[config.mk]
export PLATFORM = ihp-sg13g2
export DESIGN_NAME = reg_bus_ctrl
export DESIGN_NICKNAME = d
export VERILOG_FILES = /design/src/rtl/reg_bus_pkg.sv /design/src/rtl/reg_bus_timeout.sv /design/src/rtl/reg_bus_ctrl.sv
export SDC_FILE = /design/constraint.sdc
export NUM_CORES = 1
export LEC_CHECK = 0
export BUFFER_PORTS_ARGS = -buffer_cell sg13g2_buf_2
export CORE_MARGIN = 20
export CORE_UTILIZATION = 40
export DETAILED_ROUTE_END_ITERATION = 8
export MAX_ROUTING_LAYER = Metal4
export PLACE_DENSITY = 0.66
export SYNTH_ARGS = -nofsm -noshare
export SYNTH_HDL_FRONTEND = slang
export SYNTH_HIERARCHICAL = 1
export SYNTH_SLANG_ARGS = --single-unit
[constraint.sdc]
create_clock -name clk -period 2.55 [get_ports clk]
set_clock_uncertainty 0.2 [all_clocks]
set_input_delay 0.765 -clock clk [delete_from_list [all_inputs] [get_ports clk]]
set_output_delay 0.765 -clock clk [all_outputs]
set_load 0.01 [all_outputs]
[src/rtl/reg_bus_pkg.sv]
// Shared types and defaults for the host register bus controller.
package reg_bus_pkg;

    typedef enum logic [1:0] {
        ST_IDLE,
        ST_WRITE,
        ST_READ_WAIT,
        ST_RESP
    } state_e;

    localparam int DEF_NUM_REGS = 8;
    localparam int DEF_DATA_W   = 1;
    localparam int DEF_TIMEOUT  = 16;

    function automatic int rdata_off(input int idx, input int width);
        return idx * width;
    endfunction

endpackage

[src/rtl/reg_bus_timeout.sv]
// Read-wait watchdog: loads TIMEOUT-1 on entry, counts down while enabled,
// flags expiry when the terminal count is reached.
module reg_bus_timeout
    import reg_bus_pkg::*;
#(
    parameter int TIMEOUT = DEF_TIMEOUT
) (
    input  logic clk,
    input  logic rst_n,
    input  logic load,
    input  logic en,
    output logic expired
);

    localparam int CNT_W = (TIMEOUT > 1) ? $clog2(TIMEOUT) : 1;

    logic [CNT_W-1:0] cnt_q, cnt_d;

    always_comb begin
        cnt_d = cnt_q;
        if (load) begin
            cnt_d = CNT_W'(TIMEOUT - 1);
        end else if (en && cnt_q != '0) begin
            cnt_d = cnt_q - CNT_W'(1);
        end
    end

    always_ff @(posedge clk or negedge rst_n) begin
        if (!rst_n) begin
            cnt_q <= '0;
        end else begin
            cnt_q <= cnt_d;
        end
    end

    assign expired = en && (cnt_q == '0);

endmodule

[src/rtl/reg_bus_ctrl.sv]
// Host-side register access controller: one request in flight, one response each.
// Define REG_BUS_TIMEOUT_EN to error out reads whose register never answers.
//
//   state        | meaning
//   -------------+-----------------------------------------------------
//   ST_IDLE      | req_ready high, waiting for a host request
//   ST_WRITE     | one-cycle write strobe to the addressed register
//   ST_READ_WAIT | read enable held until the register reports ready
//   ST_RESP      | response presented until the host takes it
module reg_bus_ctrl
    import reg_bus_pkg::*;
#(
    parameter int NUM_REGS = DEF_NUM_REGS,
    parameter int DATA_W   = DEF_DATA_W,
    parameter int ADDR_W   = 3,
    parameter int TIMEOUT  = DEF_TIMEOUT
) (
    input  logic                       clk,
    input  logic                       rst_n,
    input  logic                       req_valid,
    output logic                       req_ready,
    input  logic                       req_write,
    input  logic [ADDR_W-1:0]          req_addr,
    input  logic [DATA_W-1:0]          req_wdata,
    output logic                       resp_valid,
    input  logic                       resp_ready,
    output logic [DATA_W-1:0]          resp_rdata,
    output logic                       resp_err,
    output logic [NUM_REGS-1:0]        reg_wen,
    output logic [NUM_REGS-1:0]        reg_ren,
    output logic [DATA_W-1:0]          reg_wdata,
    input  logic [NUM_REGS*DATA_W-1:0] reg_rdata,
    input  logic [NUM_REGS-1:0]        reg_ready
);

    localparam logic [ADDR_W:0]     NUM_REGS_W = (ADDR_W + 1)'(NUM_REGS);
    localparam logic [NUM_REGS-1:0] SEL_LSB    = NUM_REGS'(1);

    state_e              state_q, state_d;
    logic                req_ready_q, req_ready_d;
    logic                resp_valid_q, resp_valid_d;
    logic [DATA_W-1:0]   resp_rdata_q, resp_rdata_d;
    logic                resp_err_q, resp_err_d;
    logic [NUM_REGS-1:0] reg_wen_q, reg_wen_d;
    logic [NUM_REGS-1:0] reg_ren_q, reg_ren_d;
    logic [DATA_W-1:0]   reg_wdata_q, reg_wdata_d;
    logic [ADDR_W-1:0]   addr_q, addr_d;
    logic                first_q, first_d;

    logic [DATA_W-1:0]   sel_rdata;
    logic                sel_ready;
    logic                tmo_load;
    logic                tmo_expired;

    always_comb begin
        sel_rdata = '0;
        sel_ready = 1'b0;
        for (int i = 0; i < NUM_REGS; i++) begin
            if (addr_q == ADDR_W'(i)) begin
                sel_rdata = reg_rdata[rdata_off(i, DATA_W) +: DATA_W];
                sel_ready = reg_ready[i];
            end
        end
    end

    always_comb begin
        state_d      = state_q;
        resp_valid_d = resp_valid_q;
        resp_rdata_d = resp_rdata_q;
        resp_err_d   = resp_err_q;
        reg_wen_d    = '0;
        reg_ren_d    = reg_ren_q;
        reg_wdata_d  = reg_wdata_q;
        addr_d       = addr_q;
        first_d      = 1'b0;
        tmo_load     = 1'b0;

        case (state_q)
            ST_IDLE: begin
                if (req_ready_q && req_valid) begin
                    addr_d      = req_addr;
                    reg_wdata_d = req_wdata;
                    if ({1'b0, req_addr} >= NUM_REGS_W) begin
                        state_d      = ST_RESP;
                        resp_valid_d = 1'b1;
                        resp_rdata_d = '0;
                        resp_err_d   = 1'b1;
                    end else if (req_write) begin
                        state_d   = ST_WRITE;
                        reg_wen_d = SEL_LSB << req_addr;
                    end else begin
                        state_d   = ST_READ_WAIT;
                        reg_ren_d = SEL_LSB << req_addr;
                        first_d   = 1'b1;
                        tmo_load  = 1'b1;
                    end
                end
            end
            ST_WRITE: begin
                state_d      = ST_RESP;
                resp_valid_d = 1'b1;
                resp_rdata_d = '0;
                resp_err_d   = 1'b0;
            end
            ST_READ_WAIT: begin
                // Ready is registered in the register block, so the first cycle may be stale.
                if (!first_q && sel_ready) begin
                    state_d      = ST_RESP;
                    reg_ren_d    = '0;
                    resp_valid_d = 1'b1;
                    resp_rdata_d = sel_rdata;
                    resp_err_d   = 1'b0;
                end else if (tmo_expired) begin
                    state_d      = ST_RESP;
                    reg_ren_d    = '0;
                    resp_valid_d = 1'b1;
                    resp_rdata_d = '0;
                    resp_err_d   = 1'b1;
                end
            end
            ST_RESP: begin
                if (resp_ready) begin
                    state_d      = ST_IDLE;
                    resp_valid_d = 1'b0;
                end
            end
            default: begin
                state_d = ST_IDLE;
            end
        endcase

        req_ready_d = (state_d == ST_IDLE);
    end

`ifdef REG_BUS_TIMEOUT_EN
    reg_bus_timeout #(
        .TIMEOUT(TIMEOUT)
    ) u_timeout (
        .clk    (clk),
        .rst_n  (rst_n),
        .load   (tmo_load),
        .en     (state_q == ST_READ_WAIT),
        .expired(tmo_expired)
    );
`else
    logic unused_tmo;
    assign tmo_expired = 1'b0;
    assign unused_tmo  = tmo_load ^ (TIMEOUT > 0);
`endif

    always_ff @(posedge clk or negedge rst_n) begin
        if (!rst_n) begin
            state_q      <= ST_IDLE;
            req_ready_q  <= 1'b0;
            resp_valid_q <= 1'b0;
            resp_rdata_q <= '0;
            resp_err_q   <= 1'b0;
            reg_wen_q    <= '0;
            reg_ren_q    <= '0;
            reg_wdata_q  <= '0;
            addr_q       <= '0;
            first_q      <= 1'b0;
        end else begin
            state_q      <= state_d;
            req_ready_q  <= req_ready_d;
            resp_valid_q <= resp_valid_d;
            resp_rdata_q <= resp_rdata_d;
            resp_err_q   <= resp_err_d;
            reg_wen_q    <= reg_wen_d;
            reg_ren_q    <= reg_ren_d;
            reg_wdata_q  <= reg_wdata_d;
            addr_q       <= addr_d;
            first_q      <= first_d;
        end
    end

    assign req_ready  = req_ready_q;
    assign resp_valid = resp_valid_q;
    assign resp_rdata = resp_rdata_q;
    assign resp_err   = resp_err_q;
    assign reg_wen    = reg_wen_q;
    assign reg_ren    = reg_ren_q;
    assign reg_wdata  = reg_wdata_q;

endmodule

Word level (Yosys, flattened, before mapping)
Cells that the tools add are included.

storage, ports and cells
  bits in writable memories = 0
  memories kept = 0
  output and inout bits = 21
  input port bits = 25
  memory bits (read-only) = 0
  register bits after elaboration = 27
  latch bits = 0

operators by class
  $mul = 0
  $add $sub $neg = 0
  muxes and demuxes = 38
  bitwise gates (word level) = 0
  reductions and logical operators = 13
  shift-type cells = 1
  divide/modulo/power cells = 0
  $lt $le $gt $ge = 0
  equal/unequal tests = 14

operator list
  kind                                                                    number
  8-bit 2-to-1 mux                                                        6
  1-bit 2-to-1 mux                                                        23
  8-bit one-hot mux with 2 select lines                                   1
  3-bit equality test (second input constant)                             4
  2-bit 2-to-1 mux                                                        4
  2-bit inequality test (second input constant)                           4
  2-bit one-hot mux with 4 select lines                                   1
  1-bit by 3-bit left shift with 8-bit output (first input constant)      1
  3-bit by 2-bit equality test with 1-bit output (second input constant)  2
  2-bit equality test (second input constant)                             2
  2-bit zero test                                                         2
  1-bit one-hot mux with 2 select lines                                   2
  2-bit AND reduction                                                     2
  4-bit AND reduction                                                     1
  2-bit nonzero test                                                      2
  3-bit by 1-bit equality test with 1-bit output (second input constant)  1
  3-bit zero test                                                         1
  1-bit one-hot mux with 3 select lines                                   1
  3-bit AND reduction                                                     1
  3-bit nonzero test                                                      1
  2-bit by 1-bit equality test with 1-bit output (second input constant)  1
  1-bit logical AND                                                       2
  1-bit zero test                                                         1

Longest topological paths before layout
Gate-level depths: netlist of the first run.

  depth in word-level cells = 13
  depth in mapped cells = 6
  gate-level depth less buffers = 6

Worst setup path after synthesis of the first run
OpenSTA, ideal clock, no wires.

  path type = in2reg
  from = input reg_ready[0]
  to = register reg_ren_q[0] (netlist: reg_ren[0])
  slack = 0.869 ns
  arrival = 1.364 ns
  stages = 5
  library setup time = 0.117 ns
  buffers on the path = 0
  cells stage by stage = mux2_1 -> a22oi_1 -> nand4_1 -> a21oi_2 -> a21o_1

on the way
  word-level cells in the longest chain between the ends = 11

ends and longest elaborated chain
  what                                    RTL line             RTL
  from (decl)                             reg_bus_ctrl.sv:33   input logic [NUM_REGS-1:0] reg_ready
  1-bit 2-to-1 mux (8 in a row)           reg_bus_ctrl.sv:59   if (addr_q == ADDR_W'(i)) begin
  1-bit logical AND                       reg_bus_ctrl.sv:107  if (!first_q && sel_ready) begin
  2-bit inequality test (no source line)  -
  4-bit AND reduction (no source line)    -
  to (signal assigned)                    reg_bus_ctrl.sv:170  reg_ren_q <= reg_ren_d;
  to (decl)                               reg_bus_ctrl.sv:45   logic [NUM_REGS-1:0] reg_ren_q, reg_ren_d;

No other way between the ends.
A chain may end at the register's enable or synchronous reset.

Final worst setup path of the first run
  from = input reg_ready[0]
  to = register reg_ren_q[5] (netlist: reg_ren[5])

Same word-level chain as after synthesis.

==> flow_summary.json, run 1 <==
{
  "run_status": "completed",
  "crit_required_ns": 2.43,
  "holdCritStartpoint": "reg_ren[7]",
  "final-seq-area_um2": 1274,
  "setup_viol": 0,
  "r2r_cells": 6,
  "worst_pin_slew_ns": 0.2492,
  "critPathLaunchType": "input pin",
  "synthCells": 114,
  "area_growth_pct": 18.37,
  "arrival_ns": 1.55,
  "synth_top_area_cell": "dfrbpq_1",
  "multiInputGateArea_um2": 829.2,
  "cts.sinks": 26,
  "grt_pass1_vias": 1007,
  "clock_power_share": 0.141,
  "synth_xor_area_frac": 0,
  "wl_per_cell_um": 25.28,
  "period_share": 0.6558,
  "gp_congestion": 0.6152,
  "routed_wl_mm": 4.221,
  "tritoncts": "built",
  "ant_nets": 0,
  "hold_depth": 1,
  "vias_per_cell": 5.659,
  "numCtsBuffers": 5,
  "power.switching_uw": 253.8,
  "whs_endpoint": "reg_ren[7]",
  "cts.path.max_buffers": 2,
  "cts_root_buf": "buf_4",
  "synth_compound_area_frac": 0.09337,
  "drive_gt1_frac": 0.3293,
  "syn-cell-area_um2": 2252,
  "drv_fanout": 0,
  "internal-power_uw": 863.0,
  "drcViolationCount": 0,
  "taps": 0,
  "start_util": 0.4214,
  "final_cell_mix": "buf_2, dfrbpq_1, nor2_1",
  "synth.area.top_cells": "dfrbpq_1, mux2_1, a21o_1",
  "reg2reg_to": "reg_ren[5]",
  "max_slew_margin": 0.9006,
  "path_class": "input pin to flop",
  "grt_usage": 0.06341,
  "p_comb_frac": 0.246,
  "dieArea_um2": 13230,
  "cts-resized-gates": 0,
  "drt_iter0_markers": 46,
  "synth_comb_area_leader": "simple AND/OR/NAND/NOR gates",
  "clk_latency_ns": 0.19,
  "worstPathMaxFanout": 8,
  "die_h_um": 115.0,
  "cts_setup_buffers": 0,
  "rsz0062_at_grt": "false",
  "synth_warnings": 3,
  "seq_area_frac_synth": 0.5657,
  "synth_area_per_cell_um2": 19.75,
  "path_clk_slew_ns": 0.05,
  "rr_startpoint": "addr_q[0]",
  "reg2reg_slack_ns": 1.15,
  "hold_path.class": "flop to flop",
  "worst_setup_path_end_kind": "flop",
  "finalMaxSlewViolations": 0,
  "tns_ns": 0,
  "hold_viol": 0,
  "synth-simple-area-share": 0.2015,
  "antenna_found_initial": 0,
  "p_per_area_nw_per_um2": 419.1,
  "grt_max_degree": 9,
  "synth.distinct_cells": 28,
  "port_buffers": 44,
  "seq_power_share": 0.614,
  "p_leak_uw": 0.1773,
  "netSwitchingFraction": 0.2272,
  "nFillCells": 326,
  "max_freq_mhz": 598.0,
  "synth-seq-cells": 26,
  "io_pins": 46,
  "vias": 945,
  "firstDrtPassIters": 4,
  "synth_mux_area_frac": 0.07334,
  "antenna_cells": 0,
  "final_common_cell": "buf_2",
  "min_period_ns": 1.672,
  "htree_levels": 2,
  "synth.top_cell.area_share": 0.5657,
  "fin_nets": 192,
  "grt_pass1_wl_mm": 6.364,
  "syn_nets": 139,
  "hpwlAfterDp_mm": 3.462,
  "core-area_um2": 5343,
  "grt-ovfl-total": 0,
  "drv_cap": 0,
  "holdBufCountCts": 0,
  "vdd_drop_max_mv": 1.823,
  "utilization": 0.4988,
  "die_x_um": 115.0,
  "rows": 19
}
## how the worst max path moves through the flow
stage,startpoint,depth (start not counted),end
global placement,reg_ready[1],6,reg_ren[5]
CTS,reg_ready[0],6,reg_ren[5]
floorplan,reg_ready[0],5,reg_ren[0]
detailed placement,reg_ready[0],6,reg_ren[5]
global route,reg_ready[0],6,reg_ren[2]
finish,reg_ready[0],6,reg_ren[5]
## sequential cells by signal (all words and copies together) (netlist names)
register / flops
resp_rdata: 1
reg_ren: 8
reg_wdata: 1
resp_valid: 1
first_q: 1
req_ready: 1
reg_wen: 8
state_q: 2
addr_q: 3
## kinds of logic after synthesis
family,after synthesis
compound gates,18
buf+inv,9
flops,26
mux,9
other cells,1
simple gates,51
## metal layers
layer	track usage	vias to the layer above	wire length [um]
Metal2	0.1227	411	2473
Metal3	0.06652	10	1643
Metal1	-	524	-
Metal5	-	-	0
Metal4	0	0	105
## per-stage QoR
step | power (uW) | cells | worst slack [ns] | cell area (um^2) | hold WS [ns]
floorplan | 938.2 | 114 | 0.8689 | 2252 | 0.1166
global placement | 964.2 | 160 | 0.6430 | 2582 | 0.09982
detailed placement | 972.1 | 160 | 0.6564 | 2582 | 0.1007
CTS | 1131 | 167 | 0.8549 | 2665 | 0.1166
global route | 1175 | 167 | 0.7834 | 2665 | 0.1276
finish | 1117 | 167 | 0.8777 | 2665 | 0.1138
## layout make-up
| cell class | instances | area share |
|---|---|---|
| clock inverter | 2 | 0.004084 |
| timing repair buffer | 50 | 0.1661 |
| multi-input combinational | 78 | 0.3111 |
| clock buffer | 5 | 0.02723 |
| sequential | 26 | 0.4779 |
| inverter | 5 | 0.01089 |
| tie | 1 | 0.002723 |
## Yosys cell counts
library cell  number
nand2b_1           3
or2_1              2
inv_2              1
buf_1              1
nor3_1             8
mux2_1             8
and2_1             3
nand2_2            1
a21o_1             8
nor2b_1            5
nand3_1            4
inv_1              4
buf_4              1
tielo              1
a21oi_1            1
nor2_1            12
a21oi_2            1
a22oi_1            7
nor2b_2            1
dfrbpq_1          26
mux2_2             1
nand3b_1           2
o21ai_1            1
buf_16             2
nand2_1            5
nor4_1             1
nor2_2             1
nand4_1            3
## power groups by stage
stage	registers [uW]	clock network, uW	logic (uW)
after global placement	692	0	272
after CTS	687	165	279
after detailed placement	695	0	277
after global routing	692	177	306
after floorplan	695	0	243
final	686	157	274
## worst max-delay path, cell delays in order
cell and delay, ns:
buf_2 0.06, mux2_1 0.11, a22oi_1 0.09, nand4_1 0.19, a21oi_2 0.19, a21o_1 0.14
Power figures use the tool's default switching activity.
==> run 2, diff against run 1 <==
clock period = 1.75 ns   (was 2.55 ns; I/O delays follow)
==> run 2 against run 1 <==
Against the previous run: via count is 1.5% higher; final cell count increased by 0.60%; setup slack worse by 0.55 ns; flip-flop and latch count unchanged; largest power group unchanged; utilization increased by 0.14 points; non-clock buffer count grew 1; register-to-register slack worse by 0.77 ns; routed wire length is 0.45% lower; global-route usage rose by 0.13 points; hold slack barely moved.
==> flow_summary.json, run 2 (synthesis results as in run 1) <==
{
  "wl_per_cell_um": 25.01,
  "die_x_um": 115.0,
  "cts.sinks": 26,
  "vdd_drop_max_mv": 3.305,
  "cts-resized-gates": 0,
  "drcViolationCount": 0,
  "critical_path.startpoint": "reg_ready[0]",
  "taps": 0,
  "critPathBufInv": 1,
  "hold_depth": 1,
  "wl_metal3_mm": 1.672,
  "path_depth": 6,
  "io_pins": 46,
  "drive_gt1_frac": 0.3274,
  "r2r_cells": 6,
  "grt_max_degree": 9,
  "dieArea_um2": 13230,
  "arrival_ns": 1.30,
  "holdBufCountCts": 0,
  "area_growth_pct": 18.69,
  "hold_viol": 0,
  "finalMaxSlewViolations": 0,
  "holdCritStartpoint": "reg_ren[6]",
  "worst_pin_slew_ns": 0.2039,
  "antenna_found_initial": 0,
  "die_h_um": 115.0,
  "min_period_ns": 1.427,
  "run_status": "completed",
  "worstPathMaxFanout": 8,
  "grt_pass1_wl_mm": 6.552,
  "tns_ns": 0,
  "ant_nets": 0,
  "setup_viol": 0,
  "final_cell_mix": "buf_2, dfrbpq_1, nor2_1",
  "period_share": 0.8153,
  "grt_usage": 0.06476,
  "port_buffers": 44,
  "grt_pass1_vias": 1082,
  "utilization": 0.5002,
  "fin_nets": 193,
  "crit_slowest_cell": "nand4_1",
  "grt-ovfl-total": 0,
  "p_leak_uw": 0.1786,
  "antenna_cells": 0,
  "vias_per_cell": 5.708,
  "rows": 19,
  "gp_congestion": 0.6136,
  "drt_iter0_markers": 19,
  "nFillCells": 319,
  "numCtsBuffers": 5,
  "crit_required_ns": 1.63,
  "hpwlAfterDp_mm": 3.527,
  "worst_setup_path_end_kind": "flop",
  "final_common_cell": "buf_2",
  "drv_cap": 0,
  "core-area_um2": 5343,
  "hold_path.class": "flop to flop",
  "wl_metal4_um": 39,
  "cp_slowest_stage_delay_ns": 0.19,
  "vias": 959,
  "path_clk_slew_ns": 0.04,
  "path_cells": "buf_2, mux2_1, a22oi_1, nand4_1, a21oi_2, a21o_1",
  "htree_levels": 2,
  "routed_wl_mm": 4.202,
  "drt-metal2-wl_mm": 2.489,
  "max_slew_margin": 0.9187,
  "path_class": "input pin to flop",
  "drv_fanout": 0,
  "rsz0062_at_grt": "false",
  "start_util": 0.4214,
  "clk_latency_ns": 0.19,
  "max_freq_mhz": 700.9,
  "p_per_area_nw_per_um2": 608.0,
  "crit_family": "compound AO/OA/AOI/OAI gates",
  "firstDrtPassIters": 4,
  "critPathLaunchType": "input pin",
  "cts_setup_buffers": 0,
  "cts_root_buf": "buf_4",
  "tritoncts": "built",
  "finalPower_uw": 1625,
  "rr_startpoint": "addr_q[0]",
  "cts.path.max_buffers": 2
}
[run 2: cell type report]
class,count,area (um^2),area share
Clock inverter,2,10.89,0.004073
Timing Repair Buffer,51,450.0,0.1684
Clock buffer,5,72.58,0.02716
Inverter,5,29.03,0.01086
Tie cell,1,7.258,0.002716
Multi-Input combinational cell,78,829.2,0.3103
Sequential cell,26,1274,0.4766
[run 2: per-stage QoR]
stage	setup slack (ns)	instances	hold slack [ns]	instance area [um^2]
floorplan	0.3089	114	0.1166	2252
global placement	0.1296	161	0.1000	2589
detailed placement	0.09360	161	0.1017	2589
CTS	0.3021	168	0.1163	2673
global route	0.2383	168	0.1316	2673
finish	0.3233	168	0.1139	2673
[run 2: final timing paths]
check,end,slack [ns]
max,reg_ren[2],0.32
min,reg_ren[6],0.11
max reg2reg,reg_ren[2],0.38
min reg2reg,reg_ren[6],0.11
max in group asynchronous,reg_wen[4],0.72
min in group asynchronous,reg_wen[5],0.35
[run 2: metal layers]
layer,part of all wire,vias up,track usage
Metal4,0.0093,0,0
Metal1,-,524,-
Metal5,0,-,-
Metal3,0.40,12,0.06764
Metal2,0.59,423,0.1257
[run 2: worst reg2reg max path: stages, from the launching register on]
cell and delay [ns]:
dfrbpq_1 0.21, buf_1 0.14, and2_1 0.11, a22oi_1 0.09, nand4_1 0.18, a21oi_2 0.19, a21o_1 0.15
[run 2: where the power goes]
part           total [uW]  switching (uW)  internal, uW
sequential           1000            57.9           946
clock                 228             119           109
combinational         393             190           203
